[src/rtl/chiplet_types_pkg.sv]
// Shared types for the endpoint message path: TX scheduler state encoding and
// a message-id width helper.
package chiplet_types_pkg;

  typedef enum logic [1:0] {
    IDLE      = 2'd0,
    REQ       = 2'd1,
    WAIT_DONE = 2'd2
  } tx_sched_state_e;

  localparam int DEFAULT_NUM_MSGS = 4;

  // Width of an index into n slots; never narrower than one bit.
  function automatic int msg_id_w(input int n);
    return (n > 1) ? $clog2(n) : 1;
  endfunction

  typedef logic [msg_id_w(DEFAULT_NUM_MSGS)-1:0] msg_id_t;

endpackage

[src/rtl/tx_msg_scheduler_rr_pick.sv]
// Combinational round-robin picker: first set request bit after last_i,
// wrapping modulo NUM_MSGS (power of two, so wrap is plain truncation).
module rr_pick
  import chiplet_types_pkg::*;
#(
  parameter int NUM_MSGS = 4
) (
  input  logic [NUM_MSGS-1:0]           req_i,
  input  logic [msg_id_w(NUM_MSGS)-1:0] last_i,
  output logic                          valid_o,
  output logic [msg_id_w(NUM_MSGS)-1:0] idx_o
);

  localparam int ID_W = msg_id_w(NUM_MSGS);

  logic [ID_W-1:0] cand;
  logic            found;

  always_comb begin
    // NOTE: every variable gets a default before any branch, so no latch is inferred.
    valid_o = |req_i;
    idx_o   = last_i;
    cand    = last_i;
    found   = 1'b0;
    for (int i = 1; i <= NUM_MSGS; i++) begin
      cand = last_i + ID_W'(i);
      if (!found && req_i[cand]) begin
        idx_o = cand;
        found = 1'b1;
      end
    end
  end

endmodule

[src/rtl/tx_msg_scheduler.sv]
// Round-robin send scheduler between the message table and the TX FSM.
// Optional watchdog abort of a stuck send is built when TX_SCHED_WATCHDOG_EN is defined.
module tx_msg_scheduler
  import chiplet_types_pkg::*;
#(
  parameter int NUM_MSGS  = 4,
  parameter int WD_CYCLES = 1024
) (
  input  logic                          clk,
  input  logic                          n_rst,
  input  logic [NUM_MSGS-1:0]           trigger_send,
  output logic                          tx_req,
  output logic [msg_id_w(NUM_MSGS)-1:0] tx_msg_id,
  input  logic                          tx_ack,
  input  logic                          tx_done,
  output logic [NUM_MSGS-1:0]           pending,
  output logic                          in_flight,
  output logic                          dup_err,
  output logic                          wd_abort,
  output logic [15:0]                   done_count
);

  localparam int ID_W = msg_id_w(NUM_MSGS);

  if (NUM_MSGS < 2 || (NUM_MSGS & (NUM_MSGS - 1)) != 0 || WD_CYCLES < 2) begin : g_bad_cfg
    $error("tx_msg_scheduler: NUM_MSGS must be a power of two >= 2 and WD_CYCLES >= 2");
  end

  tx_sched_state_e     state_q, state_d;
  logic [ID_W-1:0]     tx_msg_id_q, tx_msg_id_d;
  logic [ID_W-1:0]     last_grant_q, last_grant_d;
  logic [NUM_MSGS-1:0] pending_q, pending_d;
  logic [NUM_MSGS-1:0] clear_mask, dup_mask;
  logic [15:0]         done_count_q, done_count_d;
  logic                tx_req_q, in_flight_q, dup_err_q;
  logic                pick_valid, active, wd_fire;
  logic [ID_W-1:0]     pick_idx;

  rr_pick #(.NUM_MSGS(NUM_MSGS)) u_rr_pick (
    .req_i   (pending_q),
    .last_i  (last_grant_q),
    .valid_o (pick_valid),
    .idx_o   (pick_idx)
  );

`ifdef TX_SCHED_WATCHDOG_EN
  localparam int              WD_W    = msg_id_w(WD_CYCLES);
  localparam logic [WD_W-1:0] WD_LAST = WD_W'(WD_CYCLES - 1);

  logic [WD_W-1:0] wd_cnt_q;
  logic            wd_abort_q;

  // Completion in the expiry cycle wins over the abort.
  assign wd_fire = (state_q == WAIT_DONE) && !tx_done && (wd_cnt_q == WD_LAST);

  always_ff @(posedge clk or negedge n_rst) begin
    if (!n_rst) begin
      wd_cnt_q   <= '0;
      wd_abort_q <= 1'b0;
    end else begin
      wd_cnt_q   <= (state_q == WAIT_DONE) ? wd_cnt_q + 1'b1 : '0;
      wd_abort_q <= wd_fire;
    end
  end

  assign wd_abort = wd_abort_q;
`else
  assign wd_fire  = 1'b0;
  assign wd_abort = 1'b0;
`endif

  always_comb begin
    state_d      = state_q;
    tx_msg_id_d  = tx_msg_id_q;
    last_grant_d = last_grant_q;
    done_count_d = done_count_q;
    clear_mask   = '0;
    unique case (state_q)
      IDLE: begin
        if (pick_valid) begin
          tx_msg_id_d          = pick_idx;
          last_grant_d         = pick_idx;
          clear_mask[pick_idx] = 1'b1;
          state_d              = REQ;
        end
      end
      REQ: begin
        if (tx_ack) state_d = WAIT_DONE;
      end
      WAIT_DONE: begin
        if (tx_done) begin
          done_count_d = done_count_q + 16'd1;
          state_d      = IDLE;
        end else if (wd_fire) begin
          state_d = IDLE;
        end
      end
      default: state_d = IDLE;
    endcase

    // A completing slot is released before this cycle's triggers are screened.
    active = (state_q != IDLE) && !((state_q == WAIT_DONE) && tx_done);
    for (int i = 0; i < NUM_MSGS; i++) begin
      dup_mask[i] = pending_q[i] || (active && (tx_msg_id_q == ID_W'(i)));
    end
    pending_d = (pending_q & ~clear_mask) | (trigger_send & ~dup_mask);
  end

  always_ff @(posedge clk or negedge n_rst) begin
    if (!n_rst) begin
      state_q      <= IDLE;
      tx_msg_id_q  <= '0;
      last_grant_q <= ID_W'(NUM_MSGS - 1);
      pending_q    <= '0;
      done_count_q <= '0;
      tx_req_q     <= 1'b0;
      in_flight_q  <= 1'b0;
      dup_err_q    <= 1'b0;
    end else begin
      // NOTE: non-blocking assignments so every register samples pre-edge values.
      state_q      <= state_d;
      tx_msg_id_q  <= tx_msg_id_d;
      last_grant_q <= last_grant_d;
      pending_q    <= pending_d;
      done_count_q <= done_count_d;
      tx_req_q     <= (state_d == REQ);
      in_flight_q  <= (state_d == WAIT_DONE);
      dup_err_q    <= |(trigger_send & dup_mask);
    end
  end

  assign tx_req     = tx_req_q;
  assign tx_msg_id  = tx_msg_id_q;
  assign pending    = pending_q;
  assign in_flight  = in_flight_q;
  assign dup_err    = dup_err_q;
  assign done_count = done_count_q;

endmodule

[config.mk]
export PLATFORM = ihp-sg13g2
export DESIGN_NAME = tx_msg_scheduler
export DESIGN_NICKNAME = d
export VERILOG_FILES = /design/src/rtl/chiplet_types_pkg.sv /design/src/rtl/tx_msg_scheduler_rr_pick.sv /design/src/rtl/tx_msg_scheduler.sv
export SDC_FILE = /design/constraint.sdc
export NUM_CORES = 1
export LEC_CHECK = 0
export ABC_CLOCK_PERIOD_IN_PS = 2300
export BUFFER_PORTS_ARGS = -buffer_cell sg13g2_buf_2
export CORE_MARGIN = 30
export CORE_UTILIZATION = 55
export DETAILED_ROUTE_END_ITERATION = 12
export GPL_TIMING_DRIVEN = 0
export PLACE_DENSITY = 0.84
export SETUP_SLACK_MARGIN = 0.05
export SLEW_MARGIN = 20
export SYNTH_ARGS = -nofsm -noshare
export SYNTH_HDL_FRONTEND = slang
export SYNTH_SLANG_ARGS = --single-unit
[constraint.sdc]
create_clock -name clk -period 2.3 [get_ports clk]
set_input_delay 0.69 -clock clk [delete_from_list [all_inputs] [get_ports clk]]
set_output_delay 0.69 -clock clk [all_outputs]
set_load 0.1 [all_outputs]
==> metrics.txt <==
result of the run completed; port bufs 32; overall power consumption 0.00166 W; maximum buffer depth of the clock tree 2; number of placement rows 17; # H-tree levels 2; placement-stage worst setup slack 540 ps; synthesized-area fraction occupied by ao, oa, aoi and oai cells 11.0%; post-synthesis instance area 2320 um^2; register bit total from synthesis 27; basic-gate share of the synthesized area counting and, or, nand and nor cells 18.3%; remaining number of nets flagged by the antenna check after routing 0; Final Hold Slack 288 ps; total congestion overflow 0; TritonCTS Buffers 5; count of boundary I/O pins 34; vias in the first global route 1068; number of setup violations in the final report 0; Metal3 WL post-DR 2080 um; HPWL after detailed placement 3710 um; mux contribution to synthesized area 0.783%; length of the first detailed-routing pass in iterations 4; synthesized net count 133; launching element type of the critical path input port; wire length of the first global-routing pass 6980 um; clock tree from TritonCTS built; total of hold buffers inserted after clock tree synthesis 0; non-filler cells in the finished layout 168; most used flip-flop cell after synthesis sg13g2_dfrbpq_1; share of the synthesized netlist area taken by xor and xnor gates 10.0%; overall via count from detail_route 1046; pin count of the biggest net entering global routing 9; core area 4130 um^2; Resized Gates After CTS 0; share of layout cells above drive strength 1 22.6%; Syn-to-layout area delta 16.3%; worst supply voltage drop on vdd 3.54 mV; number of warnings issued by yosys 1; endpoint class of the critical path flop; class of the most critical hold timing path flop to flop; headroom to the max-slew limit 90.0%; leakage power 103 nW; RSZ-0062 raised after global routing false; Diodes inserted 0; drt first-iter violations 95; per-cell via count in the routed design 6.23; detailed-routing wirelength on Metal2 2380 um; global placement routability congestion 0.534; count of mapped cells out of synthesis 125; wire length on Metal4 112 um; share of synthesized area occupied by flip-flops and latches 57.1%; measured slew at the worst slew-check pin 250 ps; Total GRT Usage 4.06%; synthesized area per cell 18.5 um^2; Max Transition Viols Final 0; post-synth top area cell sg13g2_dfrbpq_1; detailed-route wire length per cell 27.3 um; top cells by area, synth sg13g2_dfrbpq_1, sg13g2_xnor2_1, sg13g2_o21ai_1, sg13g2_nand2_1, sg13g2_nand4_1; total setup buffers inserted after CTS 0; worst-path maximum fanout 8; endpoint required time on the critical path 2390 ps; placed cell count 162; main combinational cell family by area after synthesis simple AND/OR/NAND/NOR gates; share of the clock period used by the worst path 66.5%; Net count, final 177; count of fill cells added during filler insertion 215; Highest Clock Rate 0.654 GHz; Hold Violations, Final 0; setup TNS 0 ps; final routed DRC violation total 0; power density over the cells 615 nW/um^2; final WL 4580 um; Cell variety after synth 27; Worst Skew 11.8 ps; later-pin clock latency in the skew report 210 ps; Max Cap Violations 0; Final min period 1530 ps; final worst slack 770 ps; number of tap cells inserted 0; initial antenna violation count 0; die footprint 15600 um^2; number of max-fanout violations in the final report 0; initial cell density of the core 56.1%; arrival time of data at the critical path endpoint 1620 ps; clock-pin slew on the worst setup and hold paths 70 ps; Crit Path Class input port to flop; TritonCTS sink count 27; CTS Root Buffer Type sg13g2_buf_2; Die Span X 125 um; vertical die dimension 125 um; area share of the leading cell type in the synthesized netlist 57.1%
[layout make-up]
class	count	area [um^2]	share of cell area [%]
clock inverter	1	5.44	0.202
clock buffer	5	45.4	1.68
sequential	27	1320	49.1
buffer	1	7.26	0.269
inverter	9	49.0	1.82
timing repair buffer	37	327	12.1
tie	1	7.26	0.269
multi-input combinational	87	931	34.5
[final timing paths]
path                       cells past startpoint              end            from  slack, ps
min in group asynchronous                      2  last_grant_q[0]           n_rst        810
max in group asynchronous                      3   done_count[11]           n_rst       1110
hold reg to reg                                1   done_count[15]  done_count[15]        290
setup reg to reg                               5   done_count[10]      state_q[0]       1010
hold / removal                                 1   done_count[15]  done_count[15]        290
setup / recovery                               6   done_count[10]         tx_done        770
[cells in the final DEF (no fill, tap or decap)]
cell type,netlist,layout
sg13g2_a21o_1,4,4
sg13g2_or4_1,1,1
sg13g2_nand4_1,5,5
sg13g2_or2_1,1,1
sg13g2_and2_1,4,4
sg13g2_tielo,1,1
sg13g2_nand2b_1,2,2
sg13g2_a21oi_1,3,3
sg13g2_mux2_1,1,1
sg13g2_nand2_1,11,11
sg13g2_nand3b_1,2,2
sg13g2_nor3_1,1,1
sg13g2_buf_2,0,37
sg13g2_inv_1,9,10
sg13g2_o21ai_1,12,12
sg13g2_xor2_1,3,3
sg13g2_and3_1,1,1
sg13g2_or3_1,1,1
sg13g2_nand3_1,5,5
sg13g2_and4_1,1,1
sg13g2_nor4_2,1,1
sg13g2_a22oi_1,5,5
sg13g2_xnor2_1,13,13
sg13g2_nor2b_1,3,3
sg13g2_a221oi_1,1,1
sg13g2_nor2_1,6,6
sg13g2_dfrbpq_1,27,27
sg13g2_buf_1,1,6
[through the flow]
stage	area, um^2	util [%]
2_1_floorplan	2320	-
3_3_place_gp	2610	63.1
3_5_place_dp	2640	64.0
4_1_cts	2690	65.2
5_1_grt	2690	65.2
6_report	2690	65.2
[state kept, by name, summed over array words and instances (netlist names)]
signal / count
pending: 4
state_q: 1
tx_msg_id: 2
done_count: 16
dup_err: 1
last_grant_q: 2
in_flight: 1
[where the power goes]
part	total (W)	internal, W	switching (W)
logic	0.000652	0.000168	0.000484
clock network	0.000137	0.0000451	0.0000915
registers	0.000869	0.000778	0.0000912
[metal layers]
layer	global-route usage [%]	vias to the layer above	part of all wire, %
Metal4	0	0	2.4
Metal2	9.78	478	52
Metal5	0	-	0
Metal3	6.78	29	45
Metal1	-	539	-
[critical path: stages]
cell and delay [ps]:
sg13g2_buf_2 60, sg13g2_nand3b_1 190, sg13g2_nor4_2 200, sg13g2_buf_1 190, sg13g2_nand4_1 160, sg13g2_xnor2_1 120
[Yosys cell counts (2+ instances only)]
library cell	count
sg13g2_nand4_1	5
sg13g2_inv_1	9
sg13g2_a21oi_1	3
sg13g2_xor2_1	3
sg13g2_dfrbpq_1	27
sg13g2_a22oi_1	5
sg13g2_nand3b_1	2
sg13g2_nand3_1	5
sg13g2_nand2_1	11
sg13g2_xnor2_1	13
sg13g2_a21o_1	4
sg13g2_and2_1	4
sg13g2_nand2b_1	2
sg13g2_nor2_1	6
sg13g2_o21ai_1	12
sg13g2_nor2b_1	3
[cell families after synthesis]
group | after synthesis
AOI/OAI and AO/OA | 25
muxes | 1
other | 1
DFF | 27
xor gates and xnor gates | 16
buffers and inverters | 10
and+or+nand+nor | 45
(Power assumes the default switching activity.)
